This design was run with a modified .lib file in place of the original IHP SG13G2 PDK's. Gate delays, capacitances and power were changed (see the excerpt below), so these are not the results of the original IHP SG13G2. The PDK's .lef, .gds and wire RC files are unchanged.

$ cat src/rtl/layer_mixer_pkg.sv
// mixer_pkg: shared sizes, config FSM states, identity table and priority resolve
package mixer_pkg;
  localparam int N_LAYERS = 4;
  localparam int LAYER_W = 2;
  typedef enum logic {IDLE, PENDING} cfg_state_t;
  typedef logic [N_LAYERS*LAYER_W-1:0] prio_t;
  function automatic prio_t identity_prio();
    prio_t p;
    for (int k = 0; k < N_LAYERS; k++) p[k*LAYER_W +: LAYER_W] = LAYER_W'(k);
    return p;
  endfunction
  localparam prio_t IDENTITY_PRIO = identity_prio();
  // returns {hit, layer}; scanning from the lowest priority upward lets slot 0 override last
  function automatic logic [LAYER_W:0] resolve(input logic [N_LAYERS-1:0] flags,
                                               input logic [N_LAYERS-1:0] en,
                                               input prio_t prio);
    logic [LAYER_W:0] win;
    logic [LAYER_W-1:0] idx;
    win = '0;
    for (int k = N_LAYERS - 1; k >= 0; k--) begin
      idx = prio[k*LAYER_W +: LAYER_W];
      if (flags[idx] && en[idx]) win = {1'b1, idx};
    end
    return win;
  endfunction
endpackage

$ cat src/rtl/layer_mixer_if.sv
// layer_mixer_if: pixel stream, layer inputs, config handshake and mixed output
interface layer_mixer_if;
  import mixer_pkg::*;
  logic [9:0] x_pos;
  logic [8:0] y_pos;
  logic de;
  logic [N_LAYERS-1:0] rq_flags;
  logic [24*N_LAYERS-1:0] rgb_in;
  logic cfg_valid;
  logic cfg_ready;
  prio_t cfg_prio;
  logic [N_LAYERS-1:0] cfg_en;
  logic [7:0] r;
  logic [7:0] g;
  logic [7:0] b;
  logic de_out;
  logic [LAYER_W-1:0] layer_sel;
  logic layer_hit;
  logic frame_start;
  modport slave (input x_pos, y_pos, de, rq_flags, rgb_in, cfg_valid, cfg_prio, cfg_en,
                 output cfg_ready, r, g, b, de_out, layer_sel, layer_hit, frame_start);
  modport master (output x_pos, y_pos, de, rq_flags, rgb_in, cfg_valid, cfg_prio, cfg_en,
                  input cfg_ready, r, g, b, de_out, layer_sel, layer_hit, frame_start);
endinterface

$ cat src/rtl/layer_mixer_pipe_delay.sv
// pipe_delay: fixed-depth shift register with sync reset to zero
module pipe_delay #(
  parameter int WIDTH = 1,
  parameter int DEPTH = 1
) (
  input  logic clk,
  input  logic rst,
  input  logic [WIDTH-1:0] d_i,
  output logic [WIDTH-1:0] q_o
);
  logic [WIDTH-1:0] sr_q [DEPTH];
  // shift one stage per clock, flush on reset
  always_ff @(posedge clk) begin
    if (rst) begin
      for (int i = 0; i < DEPTH; i++) sr_q[i] <= '0;
    end else begin
      sr_q[0] <= d_i;
      for (int i = 1; i < DEPTH; i++) sr_q[i] <= sr_q[i-1];
    end
  end
  assign q_o = sr_q[DEPTH-1];
endmodule

$ cat src/rtl/layer_mixer.sv
// layer_mixer: priority-mixes display layers with a frame-synchronous priority/enable table
module layer_mixer
  import mixer_pkg::*;
#(
  parameter int ROM_LAT = 1,
  parameter logic [23:0] DEF_COLOR = 24'h000000
) (
  input logic pixel_clk,
  input logic rst,
  layer_mixer_if.slave bus
);
  cfg_state_t state_q, state_d;
  prio_t sh_prio_q, sh_prio_d, act_prio_q, act_prio_d, eff_prio, prio_dl;
  logic [N_LAYERS-1:0] sh_en_q, sh_en_d, act_en_q, act_en_d, eff_en, en_dl, flags_dl;
  logic fs_q, fs_d, de_dl, boundary, commit;
  logic [LAYER_W:0] res;
  logic [23:0] win_rgb, pix_d, pix_q;
  logic de_out_q, hit_d, hit_q;
  logic [LAYER_W-1:0] sel_d, sel_q;
  assign boundary = bus.x_pos == 10'd0 && bus.y_pos == 9'd0;
  assign commit = state_q == PENDING && boundary;
  // the pixel at (0,0) already sees the committed table, so bypass the active copy on commit
  assign eff_prio = commit ? sh_prio_q : act_prio_q;
  assign eff_en = commit ? sh_en_q : act_en_q;
  // config FSM: capture into shadow when idle, swap into active at the next frame origin
  always_comb begin
    state_d = state_q;
    sh_prio_d = sh_prio_q;
    sh_en_d = sh_en_q;
    act_prio_d = act_prio_q;
    act_en_d = act_en_q;
    fs_d = 1'b0;
    if (state_q == IDLE && bus.cfg_valid) begin
      state_d = PENDING;
      sh_prio_d = bus.cfg_prio;
      sh_en_d = bus.cfg_en;
    end
    if (commit) begin
      state_d = IDLE;
      act_prio_d = sh_prio_q;
      act_en_d = sh_en_q;
      fs_d = 1'b1;
    end
  end
  // config state and table registers
  always_ff @(posedge pixel_clk) begin
    if (rst) begin
      state_q <= IDLE;
      sh_prio_q <= IDENTITY_PRIO;
      sh_en_q <= '1;
      act_prio_q <= IDENTITY_PRIO;
      act_en_q <= '1;
      fs_q <= 1'b0;
    end else begin
      state_q <= state_d;
      sh_prio_q <= sh_prio_d;
      sh_en_q <= sh_en_d;
      act_prio_q <= act_prio_d;
      act_en_q <= act_en_d;
      fs_q <= fs_d;
    end
  end
  pipe_delay #(.WIDTH(2*N_LAYERS + 1 + N_LAYERS*LAYER_W), .DEPTH(ROM_LAT)) u_align (
    .clk(pixel_clk),
    .rst(rst),
    .d_i({bus.rq_flags, bus.de, eff_prio, eff_en}),
    .q_o({flags_dl, de_dl, prio_dl, en_dl})
  );
  assign res = resolve(flags_dl, en_dl, prio_dl);
  assign win_rgb = bus.rgb_in[24*res[LAYER_W-1:0] +: 24];
  assign hit_d = de_dl && res[LAYER_W];
  assign sel_d = hit_d ? res[LAYER_W-1:0] : '0;
  assign pix_d = !de_dl ? 24'h0 : res[LAYER_W] ? win_rgb : DEF_COLOR;
  // registered output stage
  always_ff @(posedge pixel_clk) begin
    if (rst) begin
      pix_q <= '0;
      de_out_q <= 1'b0;
      sel_q <= '0;
      hit_q <= 1'b0;
    end else begin
      pix_q <= pix_d;
      de_out_q <= de_dl;
      sel_q <= sel_d;
      hit_q <= hit_d;
    end
  end
  assign {bus.r, bus.g, bus.b} = pix_q;
  assign bus.de_out = de_out_q;
  assign bus.layer_sel = sel_q;
  assign bus.layer_hit = hit_q;
  assign bus.frame_start = fs_q;
  assign bus.cfg_ready = state_q == IDLE;
endmodule

$ cat src/flat_wrapper.sv
// flat-port wrapper written by rule: the top's interface ports become plain ports
module layer_mixer_flat import mixer_pkg::*;
#(
  parameter int ROM_LAT = 1,
  parameter logic [23:0] DEF_COLOR = 24'h000000
)
  (pixel_clk, rst, bus_x_pos, bus_y_pos, bus_de, bus_rq_flags, bus_rgb_in, bus_cfg_valid, bus_cfg_prio, bus_cfg_en, bus_cfg_ready, bus_r, bus_g, bus_b, bus_de_out, bus_layer_sel, bus_layer_hit, bus_frame_start);
  layer_mixer_if bus_i ();
  input logic pixel_clk;
  input logic rst;
  input wire logic [$bits(bus_i.x_pos)-1:0] bus_x_pos;
  input wire logic [$bits(bus_i.y_pos)-1:0] bus_y_pos;
  input wire logic [$bits(bus_i.de)-1:0] bus_de;
  input wire logic [$bits(bus_i.rq_flags)-1:0] bus_rq_flags;
  input wire logic [$bits(bus_i.rgb_in)-1:0] bus_rgb_in;
  input wire logic [$bits(bus_i.cfg_valid)-1:0] bus_cfg_valid;
  input wire logic [$bits(bus_i.cfg_prio)-1:0] bus_cfg_prio;
  input wire logic [$bits(bus_i.cfg_en)-1:0] bus_cfg_en;
  output wire logic [$bits(bus_i.cfg_ready)-1:0] bus_cfg_ready;
  output wire logic [$bits(bus_i.r)-1:0] bus_r;
  output wire logic [$bits(bus_i.g)-1:0] bus_g;
  output wire logic [$bits(bus_i.b)-1:0] bus_b;
  output wire logic [$bits(bus_i.de_out)-1:0] bus_de_out;
  output wire logic [$bits(bus_i.layer_sel)-1:0] bus_layer_sel;
  output wire logic [$bits(bus_i.layer_hit)-1:0] bus_layer_hit;
  output wire logic [$bits(bus_i.frame_start)-1:0] bus_frame_start;
  assign bus_i.x_pos = bus_x_pos;
  assign bus_i.y_pos = bus_y_pos;
  assign bus_i.de = bus_de;
  assign bus_i.rq_flags = bus_rq_flags;
  assign bus_i.rgb_in = bus_rgb_in;
  assign bus_i.cfg_valid = bus_cfg_valid;
  assign bus_i.cfg_prio = bus_cfg_prio;
  assign bus_i.cfg_en = bus_cfg_en;
  assign bus_cfg_ready = bus_i.cfg_ready;
  assign bus_r = bus_i.r;
  assign bus_g = bus_i.g;
  assign bus_b = bus_i.b;
  assign bus_de_out = bus_i.de_out;
  assign bus_layer_sel = bus_i.layer_sel;
  assign bus_layer_hit = bus_i.layer_hit;
  assign bus_frame_start = bus_i.frame_start;
  layer_mixer #(.ROM_LAT(ROM_LAT), .DEF_COLOR(DEF_COLOR)) u_core (.pixel_clk(pixel_clk), .rst(rst), .bus(bus_i));
endmodule
$ cat config.mk
export PLATFORM = ihp-sg13g2
export DESIGN_NAME = layer_mixer_flat
export DESIGN_NICKNAME = d
export VERILOG_FILES = /design/src/rtl/layer_mixer_pkg.sv /design/src/rtl/layer_mixer_if.sv /design/src/rtl/layer_mixer_pipe_delay.sv /design/src/rtl/layer_mixer.sv /design/src/flat_wrapper.sv
export SDC_FILE = /design/constraint.sdc
export NUM_CORES = 1
export LEC_CHECK = 0
export BUFFER_PORTS_ARGS = -buffer_cell sg13g2_buf_4
export CAP_MARGIN = 20
export CORE_ASPECT_RATIO = 0.75
export CORE_MARGIN = 20
export CORE_UTILIZATION = 45
export CTS_BUF_LIST = sg13g2_buf_8
export CTS_CLUSTER_DIAMETER = 40
export DETAILED_ROUTE_END_ITERATION = 6
export LIB_FILES = /design/modified/sg13g2_stdcell_typ_1p20V_25C.lib
export PLACE_DENSITY = 0.86
export SLEW_MARGIN = 20
export SYNTH_ARGS = -nofsm -noshare
export SYNTH_HDL_FRONTEND = slang
export SYNTH_SLANG_ARGS = --single-unit
$ cat constraint.sdc
create_clock -name pixel_clk -period 1.33 [get_ports pixel_clk]
set_input_delay 0.266 -clock pixel_clk [delete_from_list [all_inputs] [get_ports pixel_clk]]
set_output_delay 0.266 -clock pixel_clk [all_outputs]
set_load 0.05 [all_outputs]
$ cat ihp-sg13g2_excerpts/config.mk
# From ihp-sg13g2/config.mk (excerpt)
# The design's config.mk overrides what is set with ?=.
export DONT_USE_CELLS += \
sg13g2_lgcp_1 \
sg13g2_sighold \
sg13g2_slgcp_1 \
sg13g2_dfrbp_2
export MIN_ROUTING_LAYER    ?= Metal2
export MAX_ROUTING_LAYER    ?= Metal5
$ cat ihp-sg13g2_excerpts/tech.lef
# From ihp-sg13g2/lef/sg13g2_tech.lef (excerpt)
LAYER Metal2
  TYPE ROUTING ;
  DIRECTION VERTICAL ;
  PITCH 0.48 ;
  WIDTH 0.20 ;
END Metal2
LAYER Metal3
  TYPE ROUTING ;
  DIRECTION HORIZONTAL ;
  PITCH 0.42 ;
  WIDTH 0.20 ;
END Metal3
LAYER Metal4
  TYPE ROUTING ;
  DIRECTION VERTICAL ;
  PITCH 0.48 ;
  WIDTH 0.20 ;
END Metal4
LAYER Metal5
  TYPE ROUTING ;
  DIRECTION HORIZONTAL ;
  PITCH 0.42 ;
  WIDTH 0.20 ;
END Metal5
# From ihp-sg13g2/lef/sg13g2_stdcell.lef (excerpt)
SITE CoreSite
  CLASS CORE ;
  SIZE 0.48 BY 3.78 ;
END CoreSite
$ cat ihp-sg13g2_excerpts/setRC.tcl
# From ihp-sg13g2/setRC.tcl (excerpt)
# Resistance in kohm and capacitance in pF, per um of wire. Final timing uses extracted values instead.
set_layer_rc -layer Metal2 -resistance 2.53519E-03 -capacitance 1.69121E-04
set_layer_rc -layer Metal3 -resistance 1.54329E-03 -capacitance 1.82832E-04
set_layer_rc -layer Metal4 -resistance 6.31424E-04 -capacitance 1.66454E-04
set_layer_rc -layer Metal5 -resistance 6.84051E-04 -capacitance 8.57431E-05
set_wire_rc -signal -resistance 2.07259E-03 -capacitance 1.73072E-04
set_wire_rc -clock -resistance 2.48603E-03 -capacitance 1.44812E-04
$ cat ihp-sg13g2_excerpts/modified/cells.lib
/* modified .lib (not the original values) */
/* Excerpt of the modified library that the flow read. Cells: for some kinds of gate, the type with
   the most total area after synthesis of the first run. It also covers part of the worst setup path
   after layout of the first run. Delay tables are given for some arcs of that path, cut to the rows
   and columns near its slews and loads. Of an arc's conditions, only those that set its delay on
   the path are kept. Further tables are examples, with their first few index points only.
   Everything else is left out. */
/* /design/modified/sg13g2_stdcell_typ_1p20V_25C.lib (modified) */
library (sg13g2_stdcell_typ_1p20V_25C) {
  delay_model : table_lookup;
  capacitive_load_unit (1,pf);
  leakage_power_unit : "1pW";
  time_unit : "1ns";
  voltage_unit : "1V";
  nom_voltage : 1.2;
  power_lut_template (POWER_7x7ds1) {
    variable_1 : input_transition_time;
    variable_2 : total_output_net_capacitance;
  }
  lu_table_template (TIMING_DELAY_7x7ds1) {
    variable_1 : input_net_transition;
    variable_2 : total_output_net_capacitance;
  }
  power_lut_template (passive_POWER_7x1ds1) {
    variable_1 : input_transition_time;
  }
  cell (sg13g2_a22oi_1) {
    area : 10.8486;
    cell_leakage_power : 66.6552;
    pin (Y) {
      direction : "output";
      function : "!((A1*A2)+(B1*B2))";
      timing () {
        related_pin : "A2";
        timing_sense : negative_unate;
        timing_type : combinational;
        when : "(A1 * B1)";
        cell_rise (TIMING_DELAY_7x7ds1) {
          index_1 ("0.0186, 0.0966");
          index_2 ("0.001, 0.0234");
          values ( \
            "0.0460436, 0.144128", \
            "0.0685779, 0.169463" \
          );
        }
      }
      internal_power () {
        related_pin : "B2";
        rise_power (POWER_7x7ds1) {
          index_1 ("0.0186, 0.0966");
          index_2 ("0.001, 0.0234");
          values ( \
            "0.00507055, 0.00554935", \
            "0.00455166, 0.00510628" \
          );
        }
      }
    }
    pin (A1) {
      direction : "input";
      capacitance : 0.00440713;
    }
    pin (A2) {
      direction : "input";
      capacitance : 0.00439588;
    }
    pin (B1) {
      direction : "input";
      capacitance : 0.00431378;
    }
    pin (B2) {
      direction : "input";
      capacitance : 0.00428185;
    }
  }
  cell (sg13g2_and4_1) {
    area : 14.5152;
    cell_leakage_power : 147.352;
    pin (X) {
      direction : "output";
      function : "(A*B*C*D)";
      timing () {
        related_pin : "A";
        timing_sense : positive_unate;
        timing_type : combinational;
        cell_rise (TIMING_DELAY_7x7ds1) {
          index_1 ("0.0186, 0.0966, 0.174");
          index_2 ("0.001, 0.0234, 0.039");
          values ( \
            "0.0944399, 0.163219, 0.201041", \
            "0.119404, 0.188753, 0.226507", \
            "0.139793, 0.209903, 0.247909" \
          );
        }
      }
    }
    pin (A) {
      direction : "input";
      capacitance : 0.00322289;
    }
    pin (B) {
      direction : "input";
      capacitance : 0.00339427;
    }
    pin (C) {
      direction : "input";
      capacitance : 0.00338802;
    }
    pin (D) {
      direction : "input";
      capacitance : 0.00339884;
    }
  }
  cell (sg13g2_buf_4) {
    area : 14.5152;
    pin (X) {
      direction : "output";
      function : "A";
      timing () {
        related_pin : "A";
        timing_sense : positive_unate;
        timing_type : combinational;
        cell_rise (TIMING_DELAY_7x7ds1) {
          index_1 ("0.0186, 0.0966");
          index_2 ("0.001, 0.0936");
          values ( \
            "0.0581074, 0.120107", \
            "0.0923008, 0.15527" \
          );
        }
      }
    }
    pin (A) {
      direction : "input";
      capacitance : 0.00507195;
    }
  }
  cell (sg13g2_buf_8) {
    area : 23.5872;
    cell_leakage_power : 491.81;
    pin (X) {
      direction : "output";
      function : "A";
    }
    pin (A) {
      direction : "input";
      capacitance : 0.0117351;
    }
  }
  cell (sg13g2_dfrbpq_1) {
    area : 48.9888;
    cell_leakage_power : 408.413;
    pin (Q) {
      direction : "output";
      function : "IQ";
      timing () {
        related_pin : "CLK";
        timing_sense : non_unate;
        timing_type : rising_edge;
        cell_rise (TIMING_DELAY_7x7ds1) {
          index_1 ("0.0186, 0.0966");
          index_2 ("0.039, 0.0648, 0.108");
          values ( \
            "0.169518, 0.215515, 0.292022", \
            "0.194006, 0.239773, 0.316331" \
          );
        }
      }
    }
    pin (CLK) {
      direction : "input";
      capacitance : 0.00420991;
      internal_power () {
        rise_power (passive_POWER_7x1ds1) {
          index_1 ("0.0186, 0.0966");
          values ( \
            "0.0180063, 0.0173766" \
          );
        }
      }
    }
    pin (D) {
      direction : "input";
      capacitance : 0.00215782;
    }
    pin (RESET_B) {
      direction : "input";
      capacitance : 0.00773172;
    }
    ff (IQ,IQN) {
      clear : "RESET_B'";
      clocked_on : "CLK";
      next_state : "D";
    }
  }
  cell (sg13g2_inv_1) {
    area : 5.4432;
    cell_leakage_power : 31.5016;
    pin (Y) {
      direction : "output";
      function : "!(A)";
      timing () {
        related_pin : "A";
        timing_sense : negative_unate;
        timing_type : combinational;
        cell_fall (TIMING_DELAY_7x7ds1) {
          index_1 ("0.0186, 0.0966");
          index_2 ("0.001, 0.0234, 0.039");
          values ( \
            "0.0145152, 0.0526682, 0.0778238", \
            "0.0289695, 0.0860305, 0.113502" \
          );
        }
      }
    }
    pin (A) {
      direction : "input";
      capacitance : 0.0031542;
    }
  }
  cell (sg13g2_mux2_1) {
    area : 18.144;
    cell_leakage_power : 145.34;
    pin (X) {
      direction : "output";
      function : "(!S*A0)+(S*A1)";
      timing () {
        related_pin : "S";
        timing_sense : negative_unate;
        timing_type : combinational;
        when : "(A0 * !A1)";
        cell_fall (TIMING_DELAY_7x7ds1) {
          index_1 ("0.174, 0.3294, 0.6408");
          index_2 ("0.001, 0.0234, 0.039");
          values ( \
            "0.135286, 0.181407, 0.206886", \
            "0.156647, 0.202834, 0.228243", \
            "0.187892, 0.234095, 0.25957" \
          );
        }
      }
      internal_power () {
        related_pin : "S";
        rise_power (POWER_7x7ds1) {
          index_1 ("0.0186, 0.0966");
          index_2 ("0.001, 0.0234, 0.039");
          values ( \
            "0.012889, 0.0134295, 0.0134685", \
            "0.0127593, 0.0132724, 0.0133553" \
          );
        }
      }
    }
    pin (A0) {
      direction : "input";
      capacitance : 0.00364252;
    }
    pin (A1) {
      direction : "input";
      capacitance : 0.00377884;
    }
    pin (S) {
      direction : "input";
      capacitance : 0.00661591;
    }
  }
  cell (sg13g2_nand2_1) {
    area : 7.2576;
    cell_leakage_power : 64.184;
    pin (Y) {
      direction : "output";
      function : "!(A*B)";
    }
    pin (A) {
      direction : "input";
      capacitance : 0.00317452;
    }
    pin (B) {
      direction : "input";
      capacitance : 0.00327593;
    }
  }
  cell (sg13g2_nand3b_1) {
    area : 12.7008;
    pin (Y) {
      direction : "output";
      function : "!(!A_N*B*C)";
      timing () {
        related_pin : "A_N";
        timing_sense : positive_unate;
        timing_type : combinational;
        cell_rise (TIMING_DELAY_7x7ds1) {
          index_1 ("0.0966, 0.174");
          index_2 ("0.001, 0.0234");
          values ( \
            "0.0618429, 0.1075", \
            "0.0767081, 0.122675" \
          );
        }
      }
    }
    pin (A_N) {
      direction : "input";
      capacitance : 0.00244482;
    }
    pin (B) {
      direction : "input";
      capacitance : 0.0032704;
    }
    pin (C) {
      direction : "input";
      capacitance : 0.00328882;
    }
  }
  cell (sg13g2_nor2b_1) {
    area : 9.072;
    cell_leakage_power : 114.627;
    pin (Y) {
      direction : "output";
      function : "!(A+!B_N)";
      timing () {
        related_pin : "A";
        timing_sense : negative_unate;
        timing_type : combinational;
        cell_rise (TIMING_DELAY_7x7ds1) {
          index_1 ("0.0186, 0.0966, 0.174");
          index_2 ("0.001, 0.0234, 0.039");
          values ( \
            "0.0243722, 0.115981, 0.178197", \
            "0.0401953, 0.140318, 0.202614", \
            "0.0487252, 0.163393, 0.226671" \
          );
        }
      }
    }
    pin (A) {
      direction : "input";
      capacitance : 0.00304042;
    }
    pin (B_N) {
      direction : "input";
      capacitance : 0.00235657;
    }
  }
  cell (sg13g2_o21ai_1) {
    area : 9.072;
    cell_leakage_power : 79.7832;
    pin (Y) {
      direction : "output";
      function : "!((A1+A2)*B1)";
      timing () {
        related_pin : "A2";
        timing_sense : negative_unate;
        timing_type : combinational;
        cell_rise (TIMING_DELAY_7x7ds1) {
          index_1 ("0.0186, 0.0966");
          index_2 ("0.001, 0.0234");
          values ( \
            "0.0391841, 0.144964", \
            "0.0588913, 0.168835" \
          );
        }
      }
    }
    pin (A1) {
      direction : "input";
      capacitance : 0.00343898;
    }
    pin (A2) {
      direction : "input";
      capacitance : 0.00340741;
    }
    pin (B1) {
      direction : "input";
      capacitance : 0.00327382;
    }
  }
  cell (sg13g2_or2_1) {
    area : 9.072;
    cell_leakage_power : 73.5328;
    pin (X) {
      direction : "output";
      function : "(A+B)";
      timing () {
        related_pin : "A";
        timing_sense : positive_unate;
        timing_type : combinational;
        cell_rise (TIMING_DELAY_7x7ds1) {
          index_1 ("0.0186, 0.0966, 0.174");
          index_2 ("0.001, 0.0234, 0.039");
          values ( \
            "0.0377657, 0.0819685, 0.111069", \
            "0.0626654, 0.107219, 0.136354", \
            "0.078723, 0.123859, 0.152967" \
          );
        }
      }
    }
    pin (A) {
      direction : "input";
      capacitance : 0.00303656;
    }
    pin (B) {
      direction : "input";
      capacitance : 0.00282546;
    }
  }
  cell (sg13g2_tiehi) {
    area : 7.2576;
    cell_leakage_power : 33.0977;
    pin (L_HI) {
      direction : "output";
      function : "1";
    }
  }
}
Results with the modified .lib:
# Use of the excerpt's cells after synthesis of the first run
synth_cells_by_type:
  columns: ["cell", "n", "total_area_um2"]
  rows:
  - ["dfrbpq_1", 67, 3282.2]
  - ["mux2_1", 57, 1034.2]
  - ["a22oi_1", 39, 423.1]
  - ["inv_1", 42, 228.6]
  - ["buf_8", 7, 165.1]
  - ["nand2_1", 16, 116.1]
  - ["nor2b_1", 12, 108.9]
  - ["or2_1", 9, 81.6]
  - ["nand3b_1", 4, 50.8]
  - ["o21ai_1", 5, 45.4]
  - ["and4_1", 2, 29.0]
  - ["buf_4", 1, 14.5]
  - ["tiehi", 1, 7.3]
  - ["other types (15)", 63, 736.6]
  - ["all cells", 325, 6323.5]

# Slew, load and delay along the final worst setup path of the first run
# Loads are pin plus wire capacitance. Wire resistance can move a delay away from a plain table lookup.
layout_path_start:
  path_type: "register to register"
  launch_clk_at_ns: 0.2011
layout_arcs:
  columns: ["cell", "arc", "edge_in_out", "wire_delay_in_ns", "in_slew_ns", "fanout", "output_load_pF", "cell_delay_ns"]
  rows:
  - ["dfrbpq_1", "CLK -> Q", "rise -> rise", 0.0000, 0.0255, 7, 0.0488, 0.1886]
  - ["nand3b_1", "A_N -> Y", "rise -> rise", 0.0010, 0.1296, 2, 0.0111, 0.0887]
  - ["a21o_1", "A2 -> X", "rise -> rise", 0.0001, 0.0455, 1, 0.0063, 0.0846]
  - ["nand3_1", "C -> Y", "rise -> fall", 0.0001, 0.0300, 1, 0.0077, 0.0711]
  - ["o21ai_1", "A2 -> Y", "fall -> rise", 0.0001, 0.0662, 2, 0.0104, 0.0967]
  - ["buf_4", "A -> X", "rise -> rise", 0.0001, 0.0918, 7, 0.0398, 0.1161]
  - ["buf_1", "A -> X", "rise -> rise", 0.0010, 0.0462, 8, 0.0632, 0.1950]
  - ["mux2_1", "S -> X", "rise -> fall", 0.0006, 0.2141, 1, 0.0091, 0.1574]
  - ["a22oi_1", "A2 -> Y", "fall -> rise", 0.0001, 0.0355, 1, 0.0064, 0.0749]
  - ["inv_1", "A -> Y", "rise -> fall", 0.0001, 0.0744, 1, 0.0042, 0.0323]
layout_capture:
  arrival_time_ns: 1.3097
  required_time_ns: 1.4588
  slack_ns: 0.1491

Results with the modified .lib:
==> results of run 1 <==
[power groups by stage]
stage,Clock (W),Sequential (W),Combinational [W]
global route,0.00227,0.00457,0.000791
CTS,0.00220,0.00456,0.000749
global placement,0,0.00459,0.000730
finish,0.00217,0.00456,0.000752
detailed placement,0,0.00460,0.000746
floorplan,0,0.00461,0.000390
[Yosys cell counts, types with 4 or more instances]
cell type	number
a21o_1	5
a21oi_1	11
a22oi_1	39
buf_1	5
buf_8	7
dfrbpq_1	67
inv_1	42
mux2_1	57
nand2_1	16
nand2b_1	10
nand3_1	7
nand3b_1	4
nor2_1	5
nor2b_1	12
nor4_1	5
o21ai_1	5
or2_1	9
[worst max path at each step]
stage                               from          endpoint  slack, ns  cells after the start
5_1_grt        u_core.u_align.sr_q[0][2]  u_core.pix_q[23]       0.06                      9
6_report            u_core.act_prio_q[1]  u_core.pix_q[12]       0.15                      9
3_3_place_gp        u_core.act_prio_q[1]   u_core.pix_q[3]       0.21                      9
4_1_cts             u_core.act_prio_q[1]  u_core.pix_q[15]       0.15                      9
2_1_floorplan  u_core.u_align.sr_q[0][3]   u_core.pix_q[0]       0.39                     10
3_5_place_dp        u_core.act_prio_q[1]  u_core.pix_q[15]       0.17                      9
[layer usage]
layer	global-route usage	vias up	wire, um
Metal1	-	1643	-
Metal2	0.2364	1358	9642
Metal3	0.1250	53	6179
Metal4	0	0	247
Metal5	0	-	0
[area by class of cell]
cell class	instances	area, sq um
Tie cell	67	486.3
Fill cell	593	3892
Multi-Input combinational cell	198	2482
Sequential cell	67	3282
Clock buffer	17	401.0
Inverter	42	228.6
Timing Repair Buffer	186	2555
Clock inverter	13	70.76
[state kept, by name (all words and copies together), names as in the netlist]
signal and cells:
u_core.act_en_q 4, u_core.act_prio_q 8, u_core.bus.de_out 1, u_core.bus.frame_start 1, u_core.bus.layer_hit 1, u_core.bus.layer_sel 2
u_core.pix_q 24, u_core.sh_en_q 4, u_core.sh_prio_q 8, u_core.state_q 1, u_core.u_align.sr_q 13
[through the flow]
stage | std cells | hold slack, ns | utilization | setup WS, ns | total power (W)
after floorplan | 391 | 0.1725 | - | 0.3860 | 0.004999
after global placement | 560 | 0.1811 | 0.6743 | 0.2078 | 0.005322
after detailed placement | 560 | 0.1929 | 0.6743 | 0.1713 | 0.005342
after CTS | 590 | 0.1576 | 0.7095 | 0.1545 | 0.007508
final | 590 | 0.1732 | 0.7095 | 0.1491 | 0.007485
after global routing | 590 | 0.1476 | 0.7095 | 0.05988 | 0.007633
[kinds of logic (layout without fill, tap and decap cells)]
kind of cell           Yosys count  after routing  share of synthesized area
AO/OA/AOI/OAI                   62             62                     0.1045
flip-flops                      67             67                     0.5191
multiplexers                    59             59                     0.1756
buffers and inverters           59            258                    0.08751
AND/OR/NAND/NOR                 77             77                     0.1122
other                            1             67                   0.001148
==> out/summary.txt, run 1 <==
Reg2reg end: u_core.pix_q[12]
WP buf/inv: 3
DIE WIDTH: 176.9 um
First-pass GRT wire length: 24,010 um
Register area share after synthesis: 0.5191
Final instance area: 9506 sq um
F_max: 846.8 MHz
Slowest stage delay, CP: 0.19 ns
Final ANT Viol Nets: 0
Nets: 714
Flop-to-flop setup slack: 0.15 ns
Leakage: 206.6 nW
Initial antenna violation count: 0
Ranking of synthesized cells by area: dfrbpq_1, mux2_1, a22oi_1
Largest net degree at the start of global routing: 17
Antenna cells: 0
HPWL after DPL: 13,840 um
Max Cap Viol: 0
Vias in the first global route: 3,271
IO Pins: 165
PD cells: 787.5 nW/um^2
Mean Syn Cell Area: 19.46 sq um
Crit-path max FO: 8
CTS resizes: 0
Yosys Warn Count: 1
R2R cell count: 9
Sw frac: 0.1382
Run status: complete, but fails checks
Syn Std Cell Area: 6325 sq um
Area leader, netlist: dfrbpq_1
CTS tree: done
Cell count after synthesis: 325
Worst-Margin Slew: 0.2626 ns
CP Data Required Time: 1.46 ns
H-tree depth: 4
Crit path kind: flop to flop
Layout area overhead: 50.29%
Setup bufs post-CTS: 0
#FFs+latches synth: 67
Setup violations, final: 0
Root buffer cell: buf_8
Total die area: 25,240 sq um
CTS Hold Bufs: 0
Post-synth top area share: 0.5191
Clk_skew: 0.003778 ns
HP Class: input port to flop
Routed WL: 16,070 um
Initial Util: 0.4721
All-Layer GR Usage: 0.08659
Routability cong.: 0.5943
DR vias: 3,054
Mean number of vias per cell: 5.176
RSZ-0062 raised after global routing: no
Max-slew violation count: 0
Switching Power: 0.001034 W
Clock power frac: 0.290
Worst Hold Launch: bus_de
Setup tns final: 0 ns
CP max stage cell: dfrbpq_1
VDD IR max: 7910 uV
Total grt overflow: 0
Drt first pass iters: 4
Final hold viol count: 0
Die height: 142.7 um
Hold path depth: 2
Cell Rows: 26
Pint: 0.006451 W
IO Port Bufs: 164
Slew headroom: 0.8953
Iter 0 DRT Violations: 157
Violated checks: max-fanout violations
Clk buf depth: 2
Commonest non-fill, non-tap cells in the layout: buf_4, dfrbpq_1, tiehi
Worst Hold Path EP: u_core.u_align.sr_q[0][12]
Sequential power share: 0.610
N_taps: 0
Clk sink count: 67
Core area: 13,400 sq um
CP Cell Sequence: nand3b_1 > a21o_1 > nand3_1 > o21ai_1 > buf_4 > buf_1 > mux2_1 > a22oi_1 > inv_1
Wire per inst: 27.24 um
Placement Cell Area: 9034 sq um
Crit path arrival time: 1.31 ns
Startpoint types: flop
Fin crit period: 1.181 ns
Combinational share of power: 0.101
Number of unique standard cell types used by synthesis: 28
Worst-Skew Late Latency: 0.20 ns
Main synth FF type: dfrbpq_1
CTS Buf Count: 17
CP delay by family, top: buffers and inverters
Clock transition at the registers of the reported paths: 0.03 ns
R2R Path Start: u_core.act_prio_q[1]
DRC errors left: 0
Commonest non-fill, non-tap cell in the layout: buf_4
Period utilization: 0.8879
Max-fanout violation count: 1
Crit. End Element: flop
Layout cell share with drive strength beyond 1: 0.3237
No activity file was read; power rests on OpenSTA's default activity.
==> run 2: changes to the inputs <==
- ABC_AREA: default -> 1
Results with the modified .lib:
==> out/summary.txt, run 2 <==
CP delay by family, top: simple AND/OR/NAND/NOR gates
Mean Syn Cell Area: 14.42 sq um (-26%)
Crit. End Element: flop
N_taps: 0 (unchanged)
WP buf/inv: 2 (-1)
CTS tree: done
# fillers: 614 (+3.5%)
Cell count after synthesis: 441 (+36%)
VDD IR max: 7376 uV (-6.8%)
Register area share after synthesis: 0.5163 (-0.002762)
Total grt overflow: 0 (unchanged)
Top-count cell post-synth: nand2_1
Crit path kind: flop to flop
HP Class: input port to flop
Commonest non-fill, non-tap cells in the layout: buf_4, nand2_1, o21ai_1
Setup violations, final: 0 (unchanged)
Cell count after placement: 684 (+22%)
DRC errors left: 0 (unchanged)
Final ANT Viol Nets: 0 (unchanged)
Area leader, netlist: dfrbpq_1
Violated checks: max-fanout violations
Startpoint types: flop
Slew headroom: 0.8669 (-0.02838)
Vias in the first global route: 3,730 (+14%)
List of most frequent post-synthesis cells: nand2_1, o21ai_1, dfrbpq_1
CP Data Required Time: 1.45 ns (about the same)
All-Layer GR Usage: 0.09005 (+0.003468)
Drt first pass iters: 4 (unchanged)
Crit-path max FO: 8 (unchanged)
Max-fanout violation count: 1 (unchanged)
DR vias: 3,731 (+22%)
Syn Std Cell Area: 6358 sq um (+0.52%)
Core area: 13,440 sq um (+0.35%)
Iter 0 DRT Violations: 269 (+71%)
Total die area: 25,340 sq um (+0.39%)
Antenna cells: 0 (unchanged)
CTS Buf Count: 17 (unchanged)
Main synth FF type: dfrbpq_1
Mean number of vias per cell: 5.225 (+0.95%)
Max Cap Viol: 0 (unchanged)
Register area: 3282 sq um (unchanged)
Metal2 wire length: 9827 um (+1.9%)
Clk sink count: 67 (unchanged)
Leakage: 202.6 nW (-1.9%)
HPWL after DPL: 14,450 um (+4.4%)
RSZ-0062 raised after global routing: no
Biggest register: u_core.pix_q
Crit path arrival time: 1.31 ns (about the same)
CP max stage cell: nor2_1
Commonest non-fill, non-tap cell in the layout: buf_4
Multi-input logic area: 2520 sq um (+1.5%)
Cell Rows: 26 (unchanged)
Root buffer cell: buf_8
Die height: 142.9 um (+0.19%)
Initial antenna violation count: 0 (unchanged)
Clk_skew: 0.005058 ns (+0.001281 ns)
Layout cell share with drive strength beyond 1: 0.2759 (-0.04782)
Yosys Warn Count: 1 (unchanged)
Worst-Skew Late Latency: 0.20 ns (about the same)
IO Pins: 165 (unchanged)
Max reg flops: 24 (unchanged)
Routed WL: 16,770 um (+4.4%)
#FFs+latches synth: 67 (unchanged)
CTS resizes: 0 (unchanged)
Run status: complete, but fails checks
Clk buf depth: 2 (unchanged)
Post-Layout Cell Count: 714 (+21%)
Placement Cell Area: 9279 sq um (+2.7%)
Routed wl Metal4: 694 um (+180%)
DIE WIDTH: 177.3 um (+0.20%)
Final hold viol count: 0 (unchanged)
Fin crit period: 1.198 ns (+0.01725 ns)
F_max: 834.6 MHz (-1.4%)
CP Cell Sequence: inv_2 > nand2_1 > nand3_1 > nand2_1 > nor3_1 > nor2_1 > nor2b_1 > nor2b_1 > nor2b_1 > nor2b_2 > nor2_1 > buf_8 > nand2_1 > o21ai_1
Finished Core Util: 0.7252 (+0.01573)
Number of unique standard cell types used by synthesis: 24 (-14%)
Largest net degree at the start of global routing: 17 (unchanged)
Layout area overhead: 53.37%
Wire per inst: 23.49 um (-14%)
PD cells: 785.4 nW/um^2 (-0.26%)
Nets: 838 (+17%)
First-pass GRT wire length: 25,180 um (+4.9%)
Setup bufs post-CTS: 0 (unchanged)
IO Port Bufs: 164 (unchanged)
Metal3 Wirelength: 6247 um (+1.1%)
CTS Hold Bufs: 0 (unchanged)
Post-synth top area share: 0.5163 (-0.002762)
Initial Util: 0.4729 (+0.0007727)
H-tree depth: 4 (unchanged)
Ranking of synthesized cells by area: dfrbpq_1, o21ai_1, nand2_1
Worst-Margin Slew: 0.3337 ns (+0.07117 ns)
Clock transition at the registers of the reported paths: 0.03 ns (about the same)
Top Registers: u_core.pix_q: 24 flops, u_core.u_align.sr_q: 13 flops
Slowest stage delay, CP: 0.26 ns (+0.07 ns)
Setup tns final: 0 ns (unchanged)
Routability cong.: 0.5427 (-8.7%)
Max-slew violation count: 0 (unchanged)
Period utilization: 0.9009 (+0.01297)
Final instance area: 9751 sq um (+2.6%)
[run 2: cells by family (layout without fill, tap and decap cells)]
group                  Yosys count  count (layout)  synth area share
AO/OA/AOI/OAI                  104             104            0.1506
buffers and inverters           82             289           0.08619
flip-flops                      67              67            0.5163
other                            1              67          0.001142
AND/OR/NAND/NOR                187             187            0.2457
[run 2: area by class of cell]
type | instances | area share
Timing Repair Buffer | 195 | 0.2706
Inverter | 64 | 0.03610
Multi-Input combinational cell | 291 | 0.2585
Clock inverter | 13 | 0.007257
Clock buffer | 17 | 0.04112
Tie cell | 67 | 0.04987
Sequential cell | 67 | 0.3366
[run 2: per-layer routing]
| metal | vias to the layer above | share of wire | GRT usage |
|---|---|---|---|
| Metal1 | 1938 | - | - |
| Metal2 | 1676 | 0.59 | 0.2540 |
| Metal3 | 117 | 0.37 | 0.1231 |
| Metal4 | 0 | 0.041 | 0.0009223 |
| Metal5 | - | 0 | 0 |
[run 2: report_power, final]
group / internal, W / switching [W]
clock: 0.00141 / 0.000749
combinational: 0.000525 / 0.000368
sequential: 0.00457 / 0.0000339
total: 0.00651 / 0.00115
[run 2: path summary, 6_finish.rpt]
path	from	endpoint	slack, ns	cells after the start
worst max-delay path	u_core.act_prio_q[4]	u_core.pix_q[13]	0.13	14
worst min-delay path	bus_de	u_core.u_align.sr_q[0][12]	0.18	2
worst max register to register	u_core.act_prio_q[4]	u_core.pix_q[13]	0.13	14
worst min register to register	u_core.u_align.sr_q[0][12]	u_core.bus.de_out	0.18	1
[run 2: through the flow]
stage	worst slack, ns	total power (W)	hold slack, ns
after floorplan	0.4377	0.005096	0.1635
after global placement	0.2314	0.005500	0.1792
after detailed placement	0.1493	0.005527	0.1833
after CTS	0.1453	0.007675	0.1622
after global routing	0.04646	0.007827	0.1538
final	0.1318	0.007659	0.1754
==> run 3: changes to the inputs <==
- CORE_MARGIN: 20 -> 30
Results with the modified .lib:
==> out/summary.txt, run 3 (synthesis results as in run 2) <==
IO Pins: 165 (unchanged)
Biggest register: u_core.pix_q
Period utilization: 0.8285 (-0.07243)
Antenna cells: 0 (unchanged)
Crit path arrival time: 1.22 ns (-0.09 ns)
Violated checks: max-fanout violations
Startpoint types: flop
Root buffer cell: buf_8
Final instance area: 9714 sq um (-0.37%)
Final ANT Viol Nets: 0 (unchanged)
WP buf/inv: 2 (unchanged)
CTS tree: done
Commonest non-fill, non-tap cells in the layout: buf_4, nand2_1, o21ai_1
Slowest stage delay, CP: 0.12 ns (-0.14 ns)
Hold path depth: 2 (unchanged)
PD cells: 787.5 nW/um^2 (+0.27%)
Leakage: 219.1 nW (+8.1%)
N_taps: 0 (unchanged)
Core area: 13,960 sq um (+3.8%)
Clk buf depth: 2 (unchanged)
IO Port Bufs: 164 (unchanged)
Routability cong.: 0.5563 (+2.5%)
Top Registers: u_core.pix_q: 24 flops, u_core.u_align.sr_q: 13 flops
Most used cell, CP: nand2_1
CP max stage cell: dfrbpq_1
Fin crit period: 1.102 ns (-0.09633 ns)
R2R Path Start: u_core.u_align.sr_q[0][2]
CP Cell Sequence: nand2_2 > nand2_2 > nand3_1 > nand2_1 > nand2_1 > nand2_1 > nand2_1 > nand2_2 > nand2_2 > buf_2 > buf_1 > o21ai_1 > nand2_1 > o21ai_1
Wire per inst: 24.82 um (+5.7%)
HPWL after DPL: 15,410 um (+6.7%)
Cell Rows: 27 (+3.8%)
Initial Util: 0.4554 (-0.01751)
CP Data Required Time: 1.45 ns (about the same)
RSZ-0062 raised after global routing: no
Max-slew violation count: 0 (unchanged)
Placement Cell Area: 9243 sq um (-0.39%)
Max reg flops: 24 (unchanged)
Flop-to-flop setup slack: 0.23 ns (+0.10 ns)
Crit-path max FO: 8 (unchanged)
R2R cell count: 14 (unchanged)
DR vias: 3,587 (-3.9%)
HP Class: input port to flop
Final hold viol count: 0 (unchanged)
CTS Buf Count: 17 (unchanged)
Commonest non-fill, non-tap cell in the layout: buf_4
# fillers: 666 (+8.5%)
Routed WL: 17,700 um (+5.5%)
Worst Hold Launch: bus_rq_flags[2]
Run status: complete, but fails checks
Total die area: 32,140 sq um (+27%)
CTS resizes: 0 (unchanged)
Worst Hold Path EP: u_core.u_align.sr_q[0][15]
Slew headroom: 0.9151 (+0.04818)
Setup bufs post-CTS: 0 (unchanged)
Largest net degree at the start of global routing: 17 (unchanged)
All-Layer GR Usage: 0.07353 (-0.01652)
Total grt overflow: 0 (unchanged)
Nets: 837 (-0.12%)
Clk_skew: 0.003705 ns (-0.001354 ns)
Mean number of vias per cell: 5.031 (-3.7%)
Reg2reg end: u_core.pix_q[22]
Crit path kind: flop to flop
Pre-CTS setup slack: 0.2404 ns (+0.09108 ns)
CP delay by family, top: simple AND/OR/NAND/NOR gates
First-pass GRT wire length: 26,040 um (+3.4%)
Layout area overhead: 52.80%
Vias in the first global route: 3,577 (-4.1%)
VDD IR max: 14,940 uV (+100%)
Setup tns final: 0 ns (unchanged)
Crit. End Element: flop
Setup violations, final: 0 (unchanged)
Max Cap Viol: 0 (unchanged)
Initial antenna violation count: 0 (unchanged)
Worst-Skew Late Latency: 0.20 ns (about the same)
CTS Hold Bufs: 0 (unchanged)
Max-fanout violation count: 1 (unchanged)
Die height: 162.9 um (+14%)
Clk sink count: 67 (unchanged)
DIE WIDTH: 197.3 um (+11%)
F_max: 907.6 MHz (+8.7%)
H-tree depth: 4 (unchanged)
Worst-Margin Slew: 0.2129 ns (-0.1208 ns)
DRC errors left: 0 (unchanged)
Post-layout worst setup margin: 0.2282 ns (+0.09633 ns)
Drt first pass iters: 4 (unchanged)
Iter 0 DRT Violations: 221 (-18%)
Clock transition at the registers of the reported paths: 0.03 ns (about the same)
Layout cell share with drive strength beyond 1: 0.2763 (+0.0003870)
==> run 3: cell type report <==
class | count | area, sq um | share of cell area
sequential | 67 | 3282 | 0.3379
clock inverter | 13 | 70.76 | 0.007284
timing repair buffer | 194 | 2602 | 0.2678
inverter | 64 | 352.0 | 0.03623
clock buffer | 17 | 401.0 | 0.04128
tie | 67 | 486.3 | 0.05006
multi-input combinational | 291 | 2520 | 0.2594
==> run 3: through the flow <==
stage                     std cells  hold slack, ns  utilization  power [W]
after floorplan                 507          0.1635            -   0.005096
after global placement          683          0.1791       0.6620   0.005491
after detailed placement        683          0.1823       0.6620   0.005517
after CTS                       713          0.1644       0.6958   0.007669
after global routing            713          0.1517       0.6958   0.007816
final                           713          0.1729       0.6958   0.007650
==> run 3: how the worst max path moves through the flow <==
stage / startpoint / end / cells after the start
final: u_core.u_align.sr_q[0][2] / u_core.pix_q[22] / 14
after CTS: u_core.act_prio_q[4] / u_core.pix_q[8] / 14
after floorplan: bus_x_pos[5] / u_core.act_en_q[0] / 6
after detailed placement: u_core.act_prio_q[0] / u_core.pix_q[21] / 13
after global routing: u_core.act_prio_q[4] / u_core.pix_q[8] / 14
after global placement: bus_y_pos[5] / u_core.act_en_q[2] / 8
==> run 3: layer usage <==
layer | track usage | vias up | wire length (um)
Metal4 | 0.001814 | 2 | 610
Metal1 | - | 1929 | -
Metal5 | 0 | - | 5
Metal3 | 0.09527 | 103 | 6179
Metal2 | 0.2116 | 1553 | 10900
==> run 3: power by group <==
group	internal [W]	total [W]	switching [W]
logic	0.000521	0.000885	0.000364
clock network	0.00141	0.00216	0.000750
registers	0.00457	0.00461	0.0000327
total	0.00650	0.00765	0.00115
